$ cat config.mk
export PLATFORM = ihp-sg13g2
export DESIGN_NAME = sha3_sponge_ctrl
export DESIGN_NICKNAME = d
export VERILOG_FILES = /design/src/rtl/sha3_sponge_ctrl.sv
export SDC_FILE = /design/constraint.sdc
export NUM_CORES = 2
export LEC_CHECK = 0
export ABC_CLOCK_PERIOD_IN_PS = 1600
export BUFFER_PORTS_ARGS = -buffer_cell sg13g2_buf_2
export CAP_MARGIN = 20
export CORE_AREA = 20 20 553 556
export DETAILED_ROUTE_END_ITERATION = 6
export DIE_AREA = 0 0 573 576
export PLACE_DENSITY = 0.74
export SLEW_MARGIN = 20
export SYNTH_ARGS = -nofsm -noshare
export SYNTH_HDL_FRONTEND = slang
export SYNTH_SLANG_ARGS = --single-unit
$ cat constraint.sdc
create_clock -name clk -period 1.6 [get_ports clk]
set_input_delay 0.24 -clock clk [delete_from_list [all_inputs] [get_ports clk]]
set_output_delay 0.24 -clock clk [all_outputs]
set_load 0.005 [all_outputs]
$ cat src/rtl/sha3_sponge_ctrl.sv
// SHA3 sponge controller: absorbs message lanes into a rate block,
// applies SHA3 padding and sequences permutations on an external core.
module sha3_sponge_ctrl #(
    parameter int WIDTH      = 64,
    parameter int RATE_LANES = 17
) (
    input  logic                        clk,
    input  logic                        nrst,
    input  logic [WIDTH-1:0]            in_data,
    input  logic                        in_valid,
    input  logic                        in_last,
    input  logic [3:0]                  in_bytes,
    output logic                        in_ready,
    output logic [RATE_LANES*WIDTH-1:0] core_din,
    output logic                        core_start,
    output logic                        core_last,
    input  logic                        core_done,
    input  logic [255:0]                core_dout,
    output logic [255:0]                digest,
    output logic                        digest_valid,
    output logic                        busy
);

    localparam int LB = WIDTH / 8;
    localparam int BW = RATE_LANES * WIDTH;
    localparam int CW = $clog2(RATE_LANES);
    localparam logic [CW-1:0] LAST_LANE = CW'(RATE_LANES - 1);

    typedef enum logic [2:0] {
        S_ABSORB,
        S_ISSUE,
        S_WAIT,
        S_PADBLK,
        S_DONE
    } state_t;

    state_t          state_q, state_d;
    logic [CW-1:0]   lane_q, lane_d;
    logic [BW-1:0]   buf_q, buf_d;
    logic            pend_last_q, pend_last_d;
    logic            pend_pad_q, pend_pad_d;
    logic [255:0]    digest_q, digest_d;

    logic            accept;
    logic [3:0]      nb;
    logic [WIDTH-1:0] msg_lane;
    logic [BW-1:0]   pad_buf;
    logic [BW-1:0]   pad_blk;

    assign in_ready     = nrst && (state_q == S_ABSORB);
    assign core_start   = nrst && (state_q == S_ISSUE);
    assign core_last    = core_start && pend_last_q;
    assign digest_valid = nrst && (state_q == S_DONE);
    assign busy         = nrst && !((state_q == S_ABSORB) && (lane_q == '0));
    assign core_din     = buf_q;
    assign digest       = digest_q;
    assign accept       = in_valid && in_ready;

    // Final lane: keep nb message bytes, place the 0x06 domain byte after them.
    always_comb begin
        nb = (in_bytes > 4'(LB)) ? 4'(LB) : in_bytes;
        msg_lane = '0;
        for (int k = 0; k < LB; k++) begin
            if (4'(k) < nb)
                msg_lane[k*8 +: 8] = in_data[k*8 +: 8];
            else if (4'(k) == nb)
                msg_lane[k*8 +: 8] = 8'h06;
        end
    end

    // Padded block: earlier lanes kept, later lanes zero, 0x80 ORed at the top.
    always_comb begin
        pad_buf = '0;
        for (int i = 0; i < RATE_LANES; i++) begin
            if (CW'(i) < lane_q)
                pad_buf[i*WIDTH +: WIDTH] = buf_q[i*WIDTH +: WIDTH];
            else if (CW'(i) == lane_q)
                pad_buf[i*WIDTH +: WIDTH] = msg_lane;
            else if ((CW'(i) == lane_q + CW'(1)) && (nb == 4'(LB)))
                pad_buf[i*WIDTH +: WIDTH] = WIDTH'(8'h06);
        end
        pad_buf[BW-1 -: 8] = pad_buf[BW-1 -: 8] | 8'h80;
    end

    // Extra all-padding block used when the message ends on a block boundary.
    always_comb begin
        pad_blk = '0;
        pad_blk[7:0] = 8'h06;
        pad_blk[BW-1 -: 8] = 8'h80;
    end

    // Next-state and datapath updates for the sponge sequencer.
    always_comb begin
        state_d     = state_q;
        lane_d      = lane_q;
        buf_d       = buf_q;
        pend_last_d = pend_last_q;
        pend_pad_d  = pend_pad_q;
        digest_d    = digest_q;
        unique case (state_q)
            S_ABSORB: begin
                if (accept) begin
                    if (!in_last) begin
                        buf_d[lane_q*WIDTH +: WIDTH] = in_data;
                        if (lane_q == LAST_LANE) begin
                            state_d     = S_ISSUE;
                            pend_last_d = 1'b0;
                            pend_pad_d  = 1'b0;
                        end else begin
                            lane_d = lane_q + CW'(1);
                        end
                    end else if ((nb < 4'(LB)) || (lane_q != LAST_LANE)) begin
                        buf_d       = pad_buf;
                        state_d     = S_ISSUE;
                        pend_last_d = 1'b1;
                        pend_pad_d  = 1'b0;
                    end else begin
                        buf_d[lane_q*WIDTH +: WIDTH] = in_data;
                        state_d     = S_ISSUE;
                        pend_last_d = 1'b0;
                        pend_pad_d  = 1'b1;
                    end
                end
            end
            S_ISSUE: begin
                state_d = S_WAIT;
            end
            S_WAIT: begin
                if (core_done) begin
                    if (pend_last_q) begin
                        state_d  = S_DONE;
                        digest_d = core_dout;
                    end else if (pend_pad_q) begin
                        state_d = S_PADBLK;
                    end else begin
                        state_d = S_ABSORB;
                        lane_d  = '0;
                        buf_d   = '0;
                    end
                end
            end
            S_PADBLK: begin
                buf_d       = pad_blk;
                pend_last_d = 1'b1;
                pend_pad_d  = 1'b0;
                state_d     = S_ISSUE;
            end
            S_DONE: begin
                state_d     = S_ABSORB;
                lane_d      = '0;
                buf_d       = '0;
                pend_last_d = 1'b0;
                pend_pad_d  = 1'b0;
            end
            default: begin
                state_d = S_ABSORB;
            end
        endcase
    end

    // State registers with synchronous active-low reset.
    always_ff @(posedge clk) begin
        if (!nrst) begin
            state_q     <= S_ABSORB;
            lane_q      <= '0;
            buf_q       <= '0;
            pend_last_q <= 1'b0;
            pend_pad_q  <= 1'b0;
            digest_q    <= '0;
        end else begin
            state_q     <= state_d;
            lane_q      <= lane_d;
            buf_q       <= buf_d;
            pend_last_q <= pend_last_d;
            pend_pad_q  <= pend_pad_d;
            digest_q    <= digest_d;
        end
    end

endmodule

# Word-level counts from Yosys, hierarchy flattened
# Cells that the tools add are included.
# word_totals
ff_bits	1354
input_bits	329
output_inout_bits	1349
elab_cells	281
# classes
addsub	2
magnitude_cmp	27
eq_ne	70
shift	2
muxes	99
n_reduce_logical	58
# op_table
op	n
1088-bit 2-to-1 mux	6
1088-bit case mux with 4 select lines	1
64-bit 2-to-1 mux	32
1088-bit bitwise mux	1
64-bit by 34-bit variable shift with 1088-bit output, first input constant	1
64-bit by 34-bit indexed part select with 1088-bit output	1
63-bit 2-to-1 mux	2
6-bit AND reduction	17
3-bit 2-to-1 mux	30
4-bit by 5-bit == test with 1-bit output, first input constant	16
4-bit != test, second input constant	17
8-bit 2-to-1 mux	8
3-bit by 5-bit == test with 1-bit output, first input constant	8
4-bit by 5-bit less-than comparator with 1-bit output, first input constant	8
11-bit negation with 34-bit output	1
5-bit 2-to-1 mux	6
1-bit logical AND	24
2-bit by 5-bit == test with 1-bit output, first input constant	4
3-bit by 5-bit less-than comparator with 1-bit output, first input constant	4
3-bit by 4-bit == test with 1-bit output, first input constant	4
3-bit by 4-bit less-than comparator with 1-bit output, first input constant	4
5-bit case mux with 3 select lines	1
2-bit != test, second input constant	6
3-bit case mux with 4 select lines	1
other kinds (36)	55

# Logic depth before layout (Yosys ltp)
# logic_depth
depth_word	11
depth_mapped	14
mapped_depth_nobuf	6

# Worst setup path after synthesis
# OpenSTA, ideal clock, no wires.
# synth_path
kind	register to register
startpoint	register lane_q[2]
endpoint	register buf_q[639] (netlist: core_din[639])
setup_ps	126
arrival_time_ps	1433
required_ps	1474
path_slack_ps	40
path_stages_with_launch	14
path_buffers	7
synth_period_minus_slack_ps	1560
path_cell_list	dfrbpq_1 -> buf_16 -> nor4_2 -> buf_8 -> a21o_2 -> buf_8 -> buf_16 -> buf_16 -> nand4_1 -> buf_4 -> a221oi_1 -> buf_4 -> nand3_1 -> o21ai_1
# synth_via
elab_chain_len	7
elab_cells_between_ends	16
classes_between	add/sub: 1; order compare: 1; eq/ne: 3; shift: 2; mux: 7; reduce/logical: 2
# synth_rtl
item	line_no	source
from (decl)	38	logic [CW-1:0] lane_q, lane_d;
from (signal assigned)	172	lane_q <= lane_d;
11-bit negation with 34-bit output / 4-bit by 5-bit == test with 1-bit output (equally long branches)	104, 118, 77	
64-bit by 34-bit indexed part select with 1088-bit output (tied with other cells)	104, 118	
1088-bit bitwise mux / 64-bit 2-to-1 mux (equally long branches)	104, 118, 75	
1088-bit 2-to-1 mux	112	end else if ((nb < 4'(LB)) || (lane_q != LAST_LANE)) begin
1088-bit 2-to-1 mux	103	if (!in_last) begin
1088-bit 2-to-1 mux	102	if (accept) begin
1088-bit case mux with 4 select lines	100	unique case (state_q)
to (signal assigned)	173	buf_q <= buf_d;
to (decl)	39	logic [BW-1:0] buf_q, buf_d;
# Several ways; a longest one is shown, not always the timed one. The select of a mux whose other input is x is not followed.
# A chain may end at the register's enable or synchronous reset.

# Worst setup path in the final report
# layout_path
startpoint	register lane_q[3]
endpoint	register buf_q[340] (netlist: core_din[340])
# layout_via
elab_chain_len	7
elab_cells_between_ends	16
classes_between	add/sub: 1; order compare: 1; eq/ne: 3; shift: 2; mux: 7; reduce/logical: 2
# layout_rtl
item	line_no
11-bit negation with 34-bit output / 3-bit by 5-bit == test with 1-bit output (equally long branches)	104, 118, 77
64-bit by 34-bit indexed part select with 1088-bit output (tied with other cells)	104, 118
1088-bit bitwise mux / 64-bit 2-to-1 mux (equally long branches)	104, 118, 75
1088-bit 2-to-1 mux	112
1088-bit 2-to-1 mux	103
1088-bit 2-to-1 mux	102
1088-bit case mux with 4 select lines	100
# Several ways; a longest one is shown, not always the timed one. The select of a mux whose other input is x is not followed.

==> metrics <==
status finished with violations; failing checks max-fanout violations, negative setup slack; Clock Pin Slew Worst Setup and Hold Paths 0.03 ns; die area 330000 um2; CP Cell Sequence nor4_2 -> buf_2 -> a21o_2 -> buf_2 -> buf_8 -> buf_1 -> nand3_1 -> nand3_1 -> buf_4 -> buf_8 -> and2_2 -> buf_8 -> a21o_1; tap cells 0; maximum clock insertion buffer count 4; Yosys reg bits 1354; CP Class reg -> reg; final core utilization 61.2%; RePlAce Congestion 0.728; CTS tree built; reg2reg setup slack -0.35 ns; Core Area 284000 um2; Max Clock Freq 0.513 GHz; max-fanout violation count 1; slew margin rel. 82.2%; vias 72300; multi-input combinational cell area 38600 um2; All-Layer GR Usage 18.8%; initial cell density of the core 40.8%; Site Rows 141; Yosys top cell area share 57.2%; Crit path buffers/inverters 7; post-DP HPWL 393 mm; Startpoint Class flip-flop; post-synthesis sequential area ratio 57.2%; Setup Skew 0.0280 ns; number of global-route vias before repair 66300; Tightest Hold Check Type in -> reg; Max-Cap Viols 0; critical path's slowest cell dfrbpq_2; most common library cell in the layout ignoring fill and taps buf_2; Synth cell types 38; fin crit share 122%; Clock Tree Root buf_16; Leak Pwr 8560 nW; io pins 1678; Post-Place Setup Slack -0.626 ns; RR Endpoint core_din[340]$_SDFFE_PN0P_; R2R Path Start lane_q[3]$_SDFFE_PN0P_; peak supply drop 27.5 mV; yosys warns 1; Top cell by count, worst path buf_8; Area growth syn-to-layout 49.9%; final worst setup slack -0.351 ns; syn_area_per_cell 17.3 um2; Post-Syn Area 116000 um2; arrival time at the worst endpoint 2.28 ns; top cells by area, synth dfrbpq_1, o21ai_1, nand2_1; CP peak stage delay 0.19 ns; Remaining DRCs 0; commonest cells after routing, fill and taps aside buf_2, tiehi, dfrbpq_1; CP Data Required Time 1.93 ns; Worst Hold Depth 3; Final Hold Viols 0; # fillers 13300; final worst path period need 1.95 ns; Slew @ Worst Pin 0.447 ns; crit path launch lane_q[3]$_SDFFE_PN0P_; Skew-Pair Late Insertion Delay 0.46 ns; htree depth 5; first-pass GRT wire length 668 mm; CP Capture Type flip-flop; Clock Sinks 1354; Power Dens Cells 489 nW/um2; Top FF cell, synth dfrbpq_1; Die Y 576 um; reg2reg path depth 13; Hold WS 0.137 ns; RSZ-0062 raised after global routing true; largest area contributor in the netlist dfrbpq_1; worst-path fanout max 8; Setup crit end core_din[340]$_SDFFE_PN0P_; Finish-stage setup viols 1111; Detail Route Antenna Nets 0; Crit path depth 13; die width 573 um; Iteration-0 DRC Markers 8595; largest net degree at the start of global routing 17; initial antenna violation count 8; fraction of layout cells with a size suffix above 1 29.0%; register area 66300 um2; GR Overflow Total 0; vias per cell 6.47; total wire length 519 mm; PortBufs 1677; Final Max Tran Viols 0; Num CTS Buffers 219; Nets 11500; drt first pass iters 5; Mapped Cells 6692; post-DR wirelength/cell 46.5 um; crit-path leading delay family buffers and inverters
## cell type report
| class | instances | share of cell area, % |
|---|---|---|
| tie cells | 1354 | 5.65 |
| multi-input cells | 4015 | 22.2 |
| inverters | 485 | 1.52 |
| diodes | 6 | 0.0188 |
| flip-flops and latches | 1354 | 38.2 |
| clock buffers | 230 | 6.00 |
| repair buffers | 3722 | 26.4 |
## worst register-to-register path, stage by stage, from the launching register on
cell and delay (ns):
dfrbpq_2 0.19, nor4_2 0.16, buf_2 0.15, a21o_2 0.19, buf_2 0.12, buf_8 0.09, buf_1 0.08, nand3_1 0.11
nand3_1 0.10, buf_4 0.14, buf_8 0.08, and2_2 0.16, buf_8 0.12, a21o_1 0.12
## through the flow
stage,cell area (um2),power [mW],std cells,TNS (ns)
final,174000,84.9,11200,-216.20
after global routing,174000,86.1,11200,-323.27
after CTS,171000,83.7,11100,-125.75
after detailed placement,151000,51.3,10400,-333.59
after global placement,151000,51.2,10400,-307.45
after floorplan,126000,48.7,8045,0
## Yosys cell counts (4+ instances only)
master	n
nor2_2	9
buf_1	276
nor2_1	295
nor4_2	8
nor4_1	26
inv_1	483
buf_8	86
nand3_1	318
nand2b_1	315
nand2_1	766
a22oi_1	326
and2_1	61
or2_1	11
nor2b_1	20
buf_4	175
and3_1	13
nor3_2	9
or3_1	4
a221oi_1	31
nor3_1	206
mux2_1	15
nand3b_1	5
a21oi_2	18
buf_2	293
nand4_1	68
a21oi_1	327
buf_16	7
nand2_2	4
dfrbpq_1	1354
a21o_1	391
o21ai_1	762
## routing by layer
metal	vias up	wire, um	share of wire, %	track usage [%]
Metal5	-	7100	1.4	0.621
Metal4	480	73800	14	5.11
Metal3	6473	223000	43	29.7
Metal1	31000	-	-	-
Metal2	34300	215000	41	41.1
## cells by family (layout without fill, tap and decap cells)
family | Yosys count | count (layout) | synth area share, %
muxes | 15 | 15 | 0.235
DFF | 1354 | 1354 | 57.2
xor gates and xnor gates | 2 | 2 | 0.0250
and+or+nand+nor | 2142 | 2142 | 15.5
AOI/OAI and AO/OA | 1856 | 1856 | 16.5
other | 1 | 1360 | 0.00626
buffers and inverters | 1322 | 4437 | 10.5
## what timing repair did
item | CTS | global route
gates resized for setup | 473 | 289
hold buffers | 295 | 1
setup buffers | 175 | 106
hold endpoints to repair | 377 | 2
pin swaps | 100 | 178
endpoints found under the setup margin | 1167 | 1316
## worst min path at each step
stage	start	to	slack (ns)
finish	in_data[30]	core_din[542]$_SDFFE_PN0P_	0.14
global route	in_data[30]	core_din[542]$_SDFFE_PN0P_	-0.006
CTS	in_data[9]	core_din[265]$_SDFFE_PN0P_	0.003
detailed placement	core_din[469]$_SDFFE_PN0P_	core_din[469]$_SDFFE_PN0P_	0.28
global placement	core_din[720]$_SDFFE_PN0P_	core_din[720]$_SDFFE_PN0P_	0.27
floorplan	core_din[1000]$_SDFFE_PN0P_	core_din[1000]$_SDFFE_PN0P_	0.27
## flip-flops by register name, indices dropped and copies added (netlist names)
register / flops
pend_pad_q: 1
lane_q: 5
core_din: 1088
state_q: 3
digest: 256
pend_last_q: 1
## power by group
group	switching, mW	internal (mW)
clock network	11.4	20.9
logic	3.64	2.87
registers	0.0741	46.0
total	15.1	69.8
No activity file was read; power rests on OpenSTA's default activity.
